## config.mk

```make
export PLATFORM = ihp-sg13g2
export DESIGN_NAME = serial_adder_flat
export DESIGN_NICKNAME = d
export VERILOG_FILES = /design/src/rtl/serial_adder_if.sv /design/src/rtl/serial_adder.sv /design/src/flat_wrapper.sv
export SDC_FILE = /design/constraint.sdc
export NUM_CORES = 1
export LEC_CHECK = 0
export BUFFER_PORTS_ARGS = -buffer_cell sg13g2_buf_2
export CAP_MARGIN = 20
export CORE_MARGIN = 25
export CORE_UTILIZATION = 40
export CTS_CLUSTER_DIAMETER = 120
export DETAILED_ROUTE_END_ITERATION = 12
export GPL_TIMING_DRIVEN = 1
export PLACE_DENSITY = 0.59
export SYNTH_ARGS = -nofsm -noshare
export SYNTH_HDL_FRONTEND = slang
export SYNTH_HIERARCHICAL = 1
export SYNTH_SLANG_ARGS = --single-unit
```

## constraint.sdc

```tcl
create_clock -name clk -period 3.05 [get_ports clk]
set_input_delay 0 -clock clk [delete_from_list [all_inputs] [get_ports clk]]
set_output_delay 0 -clock clk [all_outputs]
set_load 0.005 [all_outputs]
```

## src/rtl/serial_adder_if.sv

```systemverilog
// serial_adder_if
//   Handshake and data bundle for the bit-serial adder.
//   Configuration macro: SERIAL_ADDER_SUB_EN adds the 'sub' select signal.
//   Signals:
//     start    - operation request (master -> slave)
//     a, b     - WIDTH-bit operands (master -> slave)
//     sub      - subtract select, only with SERIAL_ADDER_SUB_EN (master -> slave)
//     sum      - WIDTH-bit registered result (slave -> master)
//     cout     - registered final carry-out (slave -> master)
//     overflow - registered two's-complement overflow (slave -> master)
//     busy     - high while bits are being processed (slave -> master)
//     done     - one-cycle completion pulse (slave -> master)
//   Modports: master (requester side), slave (adder side).
interface serial_adder_if #(
  parameter int WIDTH = 64
);
  logic             start;
  logic [WIDTH-1:0] a;
  logic [WIDTH-1:0] b;
`ifdef SERIAL_ADDER_SUB_EN
  logic             sub;
`endif
  logic [WIDTH-1:0] sum;
  logic             cout;
  logic             overflow;
  logic             busy;
  logic             done;

`ifdef SERIAL_ADDER_SUB_EN
  modport master (output start, a, b, sub, input sum, cout, overflow, busy, done);
  modport slave  (input start, a, b, sub, output sum, cout, overflow, busy, done);
`else
  modport master (output start, a, b, input sum, cout, overflow, busy, done);
  modport slave  (input start, a, b, output sum, cout, overflow, busy, done);
`endif
endinterface

```

## src/rtl/serial_adder.sv

```systemverilog
// serial_adder
//   Bit-serial adder (optionally subtractor). Operands are shifted out LSB
//   first through a single full_adder, one bit per clock, with a carry
//   flip-flop feeding cout back to cin. Result, carry-out and signed
//   overflow are registered at completion and held until the next one.
//   Configuration macro: SERIAL_ADDER_SUB_EN enables a - b via bus.sub.
//   Parameters:
//     WIDTH - operand/result width in bits (>= 2)
//     CNT_W - bit-counter width, derived from WIDTH (do not override)
//   Ports:
//     clk - rising-edge clock
//     rst - synchronous active-high reset
//     bus - serial_adder_if slave modport (start/a/b/[sub] in,
//           sum/cout/overflow/busy/done out)
//
// full_adder
//   Single-bit full adder: s = a ^ b ^ cin, cout = majority(a, b, cin).
module full_adder (
  input  logic a,
  input  logic b,
  input  logic cin,
  output logic s,
  output logic cout
);
  assign s    = a ^ b ^ cin;
  assign cout = (a & b) | (cin & (a ^ b));
endmodule

module serial_adder #(
  parameter int WIDTH = 64,
  parameter int CNT_W = $clog2(WIDTH + 1)
) (
  input logic          clk,
  input logic          rst,
  serial_adder_if.slave bus
);
  typedef enum logic [1:0] {IDLE, RUN, DONE} state_t;

  localparam logic [CNT_W-1:0] LAST_BIT = CNT_W'(WIDTH - 1);

  state_t           state;
  state_t           state_next;
  logic [WIDTH-1:0] sh_a;
  logic [WIDTH-1:0] sh_b;
  logic [WIDTH-1:0] sh_r;
  logic             carry;
  logic [CNT_W-1:0] cnt;
  logic             fa_s;
  logic             fa_cout;
  logic             load;
  logic             last;
  logic             sub_sel;

`ifdef SERIAL_ADDER_SUB_EN
  assign sub_sel = bus.sub;
`else
  assign sub_sel = 1'b0;
`endif

  full_adder u_fa (
    .a    (sh_a[0]),
    .b    (sh_b[0]),
    .cin  (carry),
    .s    (fa_s),
    .cout (fa_cout)
  );

  // Next-state logic. A start is accepted from IDLE and also from DONE, so
  // back-to-back operations lose no cycle; start during RUN is ignored.
  always_comb begin
    state_next = state;
    load       = 1'b0;
    last       = 1'b0;
    case (state)
      IDLE: begin
        if (bus.start) begin
          load       = 1'b1;
          state_next = RUN;
        end
      end
      RUN: begin
        if (cnt == LAST_BIT) begin
          last       = 1'b1;
          state_next = DONE;
        end
      end
      DONE: begin
        if (bus.start) begin
          load       = 1'b1;
          state_next = RUN;
        end else begin
          state_next = IDLE;
        end
      end
      default: state_next = IDLE;
    endcase
  end

  always_ff @(posedge clk) begin
    if (rst) state <= IDLE;
    else     state <= state_next;
  end

  // Datapath. Subtraction is a + ~b + 1: invert B at load and seed the carry
  // with 1. On the last bit the carry register still holds the carry into the
  // MSB, so overflow is simply carry ^ fa_cout on that edge.
  always_ff @(posedge clk) begin
    if (rst) begin
      sh_a         <= '0;
      sh_b         <= '0;
      sh_r         <= '0;
      carry        <= 1'b0;
      cnt          <= '0;
      bus.sum      <= '0;
      bus.cout     <= 1'b0;
      bus.overflow <= 1'b0;
      bus.busy     <= 1'b0;
      bus.done     <= 1'b0;
    end else begin
      bus.done <= last;
      if (load) begin
        sh_a     <= bus.a;
        sh_b     <= sub_sel ? ~bus.b : bus.b;
        carry    <= sub_sel;
        cnt      <= '0;
        bus.busy <= 1'b1;
      end else if (state == RUN) begin
        sh_r  <= {fa_s, sh_r[WIDTH-1:1]};
        sh_a  <= sh_a >> 1;
        sh_b  <= sh_b >> 1;
        carry <= fa_cout;
        cnt   <= cnt + 1'b1;
        if (last) begin
          bus.sum      <= {fa_s, sh_r[WIDTH-1:1]};
          bus.cout     <= fa_cout;
          bus.overflow <= carry ^ fa_cout;
          bus.busy     <= 1'b0;
        end
      end
    end
  end
endmodule

```

## src/flat_wrapper.sv

```systemverilog
// flat-port wrapper written by rule: the top's interface ports become plain ports
module serial_adder_flat 
#(
  parameter int WIDTH = 64,
  parameter int CNT_W = $clog2(WIDTH + 1)
)
  (clk, rst, bus_start, bus_a, bus_b, bus_sum, bus_cout, bus_overflow, bus_busy, bus_done);
  serial_adder_if #(.WIDTH(WIDTH)) bus_i ();
  input logic clk;
  input logic rst;
  input wire logic [$bits(bus_i.start)-1:0] bus_start;
  input wire logic [$bits(bus_i.a)-1:0] bus_a;
  input wire logic [$bits(bus_i.b)-1:0] bus_b;
  output wire logic [$bits(bus_i.sum)-1:0] bus_sum;
  output wire logic [$bits(bus_i.cout)-1:0] bus_cout;
  output wire logic [$bits(bus_i.overflow)-1:0] bus_overflow;
  output wire logic [$bits(bus_i.busy)-1:0] bus_busy;
  output wire logic [$bits(bus_i.done)-1:0] bus_done;
  assign bus_i.start = bus_start;
  assign bus_i.a = bus_a;
  assign bus_i.b = bus_b;
  assign bus_sum = bus_i.sum;
  assign bus_cout = bus_i.cout;
  assign bus_overflow = bus_i.overflow;
  assign bus_busy = bus_i.busy;
  assign bus_done = bus_i.done;
  serial_adder #(.WIDTH(WIDTH), .CNT_W(CNT_W)) u_core (.clk(clk), .rst(rst), .bus(bus_i));
endmodule
```

# Yosys cells after proc, flatten, opt, wreduce, memory -nomap -nowiden
# Index checks and enable logic that the tools add are counted.
dict set report word_totals {
  regBits 270
  in_bits 131
  out_inout_bits 68
  elab_cells 48
}
dict set report op_classes {
  add_sub_neg 1
  eq_ne 5
  n_mux 15
  bitwise_logic 7
  n_reduce_logical 9
}
# op count
set ops {}
lappend ops {{two-way mux 64 bit} 4}
lappend ops {{two-way mux 1 bit} 8}
lappend ops {{adder 7 x 1 -> 7 bit, second input constant} 1}
lappend ops {{== test 7 x 6 -> 1 bit, second input constant} 1}
lappend ops {{case mux 2 bit (3 select lines)} 1}
lappend ops {{AND reduction 2 bit} 3}
lappend ops {{two-way mux 2 bit} 2}
lappend ops {{nonzero test 2 bit} 2}
lappend ops {{OR reduction 2 bit} 2}
lappend ops {{AND reduction 3 bit} 1}
lappend ops {{bitwise XOR 1 bit} 3}
lappend ops {{AND 1 bit} 2}
lappend ops {{== test 2 x 1 -> 1 bit, second input constant} 1}
lappend ops {{== test 2 bit, second input constant} 1}
lappend ops {{logical NOT 2 bit} 1}
lappend ops {{!= test 2 x 1 -> 1 bit, second input constant} 1}
lappend ops {{!= test 2 bit, second input constant} 1}
lappend ops {{NOT 1 bit} 1}
lappend ops {{OR 1 bit} 1}

# Depth between registers and ports, before layout
dict set report logic_depth {
  word_depth 6
  mapped_depth 8
  ltp_nobuf 5
}

# Hierarchy
# The synthesis kept the hierarchy.
# mod n_inst cells_per_inst area_per_inst_um2 seq_area_each_um2
set modules_own_cells {}
lappend modules_own_cells {serial_adder 1 1312 22576.5 13178.0}
lappend modules_own_cells {full_adder 1 5 52.6 0.0}

# Worst setup path before layout
# Ideal clock, no wire load.
dict set report synth_timing {
  path_kind {reg-to-reg}
  startpoint {register u_core.state[0]}
  endpoint {register u_core/bus.sum[26] (netlist name)}
  setup_time_ns 0.126
  t_arrival_ns 0.885
  required_ns 2.924
  slack_ns 2.039
  stages_incl_launch_ff 9
  path_buffers 4
  synth_period_minus_slack_ns 1.011
  cell_sequence {dfrbpq_1 nand2b_1 buf_4 or4_1 buf_2 buf_4 buf_4 nand2_1 a21oi_1}
}
dict set report synth_between {
  elab_chain_cells 5
  elab_cells_between_ends 8
  classes_between {2 x eq/ne; 2 x mux; 1 x bitwise; 3 x reduce/logical}
}
# item line_no
set synth_lines {}
lappend synth_lines {{start: declaration} serial_adder.sv:41} ;# state_t state;
lappend synth_lines {{start signal: assignment} serial_adder.sv:101} ;# else state <= state_next;
lappend synth_lines {{== test 2 bit / logical NOT 2 bit (equally long branches)} serial_adder.sv:74} ;# case (state)
lappend synth_lines {{OR reduction 2 bit (no line)} --}
lappend synth_lines {{two-way mux 1 bit} --}
lappend synth_lines {{NOT 1 bit (no line)} --}
lappend synth_lines {{AND reduction 3 bit (no line) (*)} --}
# Every way passes the cells marked *; elsewhere a longest branch is shown, timed or not.
# A chain may end at the register's enable or synchronous reset.

# Final worst setup path
dict set report layout_timing {
  startpoint {register u_core.state[0]}
  endpoint {register u_core.sh_b[37]}
}
dict set report layout_between {
  elab_chain_cells 4
  elab_cells_between_ends 7
  classes_between {2 x eq/ne; 2 x mux; 3 x reduce/logical}
}
# item line_no
set layout_lines {}
lappend layout_lines {{== test 2 bit / logical NOT 2 bit (equally long branches)} serial_adder.sv:74}
lappend layout_lines {{OR reduction 2 bit (no line)} --}
lappend layout_lines {{two-way mux 1 bit} --}
lappend layout_lines {{two-way mux 64 bit / nonzero test 2 bit (equally long branches)} --}
lappend layout_lines {{end signal: assignment} serial_adder.sv:123} ;# sh_b <= sub_sel ? ~bus.b : bus.b;
lappend layout_lines {{end signal: assignment} serial_adder.sv:130} ;# sh_b <= sh_b >> 1;
lappend layout_lines {{end: declaration} serial_adder.sv:44} ;# logic [WIDTH-1:0] sh_b;
# Several ways; a longest one is shown, not always the timed one.

==> summary.md <==
| Metric | Value |
|---|---|
| Status | `complete, no violations` |
| Total number of vias | `10,200` |
| Mux cell area share after synthesis | `under 10%` |
| Slew headroom | `89.2%` |
| Worst Path Max Fanout | `8` |
| Setup ws final | `1.32 ns` |
| Area growth syn-to-layout | `35.4%` |
| Max Cap Viol | `0` |
| Worst reg2reg path startpoint | `u_core/state[0]$_SDFFE_PP0P_` |
| Die area | `roughly 0.083 mm2` |
| CTS tree | `done` |
| CORE AREA | `0.0556 mm2` |
| Post-synth cell types | `23` |
| Final WL | `approximately 46 mm` |
| P_leak | `~1.7 uW` |
| Peak supply drop | `5.85 mV` |
| Simple-Gate Fraction of Synth Area | `about a quarter` |
| Share of the synthesized area in the top cell type | `58.2%` |
| TAP cells | `0` |
| Worst hold path cell count | `4` |
| Drt drc | `0` |
| Total power | `just under 9000 uW` |
| Hold Crit Class | `primary input to flip-flop` |
| WHS Endpoint | `u_core/sh_a[62]$_SDFFE_PP0P_` |
| Worst skew pair latency | `0.31 ns` |
| Initial antenna violation count | `0` |
| Sequential fraction of the synthesis area | `58.2%` |
| WHS | `roughly 0.052 ns` |
| Starting Density | `40.7%` |
| R2R cell count | `8` |
| Worst path slowest cell | `dlygate4sd3_1` |
| Worst reg2reg setup slack | `1.32 ns` |
| Pins over their fanout limit | `0` |
| Clock Pin Slew Worst Setup and Hold Paths | `approximately 0.030 ns` |
| First-pass GRT wire length | `71.0 mm` |
| # rows | `just over 60` |
| Layout cell share with drive strength beyond 1 | `between 10% and 20%` |
| First-pass detailed-route iteration total | `4` |
| Xor/xnor share of the synthesized area | `0.641%` |
| CTS buffer count | `43` |
| DP HPWL | `33.9 mm` |
| Crit path time final | `between 1.5 and 2 ns` |
| Crit-path max cell delay | `0.38 ns` |
| Pins Over Slew Limit | `0` |
| RSZ-0062 raised after global routing | `false` |
| Hold Crit Start | `bus_start` |
| WP data required | `3.24 ns` |
| Placed cell count | `roughly 1,800` |
| WP data arrival | `1.92 ns` |
| CP Cell Sequence | `nand2b_1 > buf_1 > buf_1 > buf_1 > buf_1 > nor2_1 > nor3_1 > dlygate4sd3_1` |
| Startpoint type of the worst setup path | `flip-flop` |
| Detail Route Antenna Nets | `0` |
| Final period util | `between 50% and 60%` |
| Power per cell area | `290 mW/mm2` |
| Clk buf depth | `3` |
| Fmax | `between 500 and 600 MHz` |
| Crit-path most repeated cell | `buf_1` |
| Worst r2r dst | `u_core/sh_b[37]$_SDFFE_PP0P_` |
| Layout Cells excl Fill | `2,001` |
| Pin count of the biggest net entering global routing | `9` |
| Compound-gate portion of the synthesized area | `about 5.5%` |
| Vias in the first global route | `about 11,000` |
| #FFs+latches synth | `between 200 and 300` |
| Routability congestion estimate from global placement | `about 0.51` |
| Routed WL per cell | `about 23 um` |
| Die X | `roughly 290 um` |
| Final Hold Fails | `0` |
| Via/cell ratio | `around 5.1` |
| Largest area contributor in the synthesized netlist | `dfrbpq_1` |
| Cell count after synthesis | `approximately 1,300` |
| H-tree Lvls | `3` |
| Die Height | `approximately 290 um` |
| Max Clock Skew | `approximately 0.011 ns` |
| Overflow after GRT | `0` |
| Ranking of synthesized cells by area | `dfrbpq_1, nor2_1, nand2_1` |
| Post_cts resized | `0` |
| Final #Nets | `approximately 2,100` |
| 1st-iter DRT viols | `between 400 and 500` |
| Setup CP Type | `flip-flop to flip-flop` |
| Setup Total Neg Slack | `0 ns` |
| Largest family of logic cells by synthesized area | `simple AND/OR/NAND/NOR gates` |
| Ports | `199` |
| Worst-Margin Slew | `~0.27 ns` |
| Port bufs | `between 150 and 200` |
| Mapped Avg Cell Area | `about 17 um2` |
| Leading cell types in the layout, fill and taps excluded | `nor2_1, dfrbpq_1, tiehi` |
| Ys Warns | `5` |
| Antenna Cells | `0` |
| Clk sinks | `~270` |
| Total GRT Usage | `7.18%` |
| Final setup viols | `0` |
| Place WS | `about 1.4 ns` |
| Cell area after synthesis | `about 0.023 mm2` |
| Critical path endpoint category | `flip-flop` |
| Commonest non-fill, non-tap cell in the layout | `nor2_1` |
| Root Buffer | `buf_8` |
-- synthesized netlist by cell type, drive strengths merged --
master	n
tiehi	1
dfrbpq	269
xnor2	7
nor2b	2
or4	1
a21oi	134
nor2	298
inv	1
nand2	267
mux2	91
nand4	1
nand2b	4
buf	103
a22oi	3
nor3	94
xor2	3
nand3b	1
nor4	37
-- stage by stage --
step	instance area (um2)	util, %
2_1_floorplan	24600	-
6_report	30600	55.1
3_3_place_gp	26500	47.6
4_1_cts	30600	55.1
3_5_place_dp	26500	47.6
5_1_grt	30600	55.1
-- cell families after synthesis --
kind of cell	after synthesis
AO/OA/AOI/OAI	137
XOR/XNOR	10
buffers and inverters	104
flip-flops	269
multiplexers	91
other	1
AND/OR/NAND/NOR	705
-- worst max-delay path, delay by kind of cell (launching register included) --
| family | cells | cell delay (ns) |
|---|---|---|
| and+or+nand+nor | 3 | 0.33 |
| DFF | 1 | 0.20 |
| buffers and inverters | 5 | 1.09 |
-- cell type report --
type / instances / area [um2]
clock buffers: 50 / 2050
fillers: 3091 / 24900
inverters: 1 / 5.44
multi-input cells: 943 / 8510
flip-flops and latches: 269 / 13200
tie cells: 269 / 1950
repair buffers: 469 / 4940
-- state kept, by name, summed over array words and instances, names as in the netlist --
signal               count
u_core/bus.overflow      1
u_core/bus.sum          64
u_core/sh_b             64
u_core/bus.cout          1
u_core/bus.done          1
u_core/sh_r             63
u_core/state             2
u_core/bus.busy          1
u_core/sh_a             64
u_core/cnt               7
u_core/carry             1
-- worst max-delay path by stage --
stage,cells after the start,startpoint,slack [ns],end
global route,8,u_core/state[0]$_SDFFE_PP0P_,1.16,u_core/sh_b[37]$_SDFFE_PP0P_
finish,8,u_core/state[0]$_SDFFE_PP0P_,1.32,u_core/sh_b[37]$_SDFFE_PP0P_
floorplan,8,u_core/state[0]$_SDFFE_PP0P_,2.04,u_core/bus.sum[26]$_SDFFE_PP0P_
CTS,8,u_core/state[0]$_SDFFE_PP0P_,1.33,u_core/sh_b[37]$_SDFFE_PP0P_
detailed placement,7,u_core/state[0]$_SDFFE_PP0P_,1.41,u_core/bus.sum[19]$_SDFFE_PP0P_
global placement,7,u_core/state[0]$_SDFFE_PP0P_,1.47,u_core/sh_b[25]$_SDFFE_PP0P_
-- layer usage --
metal	global-route usage (%)	routed length, um	vias to the layer above
Metal2	18.2	25500	4436
Metal5	0	10	-
Metal4	0.161	746	3
Metal1	-	-	5658
Metal3	11.1	19400	95
-- power by group --
part / internal (uW) / switching [uW]
sequential: 4970 / 51.5
clock: 2140 / 1060
combinational: 329 / 319
total: 7440 / 1430
-- what timing repair did --
item	CTS	global route
hold buffers	129	0
setup buffers	0	0
endpoints found under the hold margin	128	0
(Power assumes the default switching activity.)
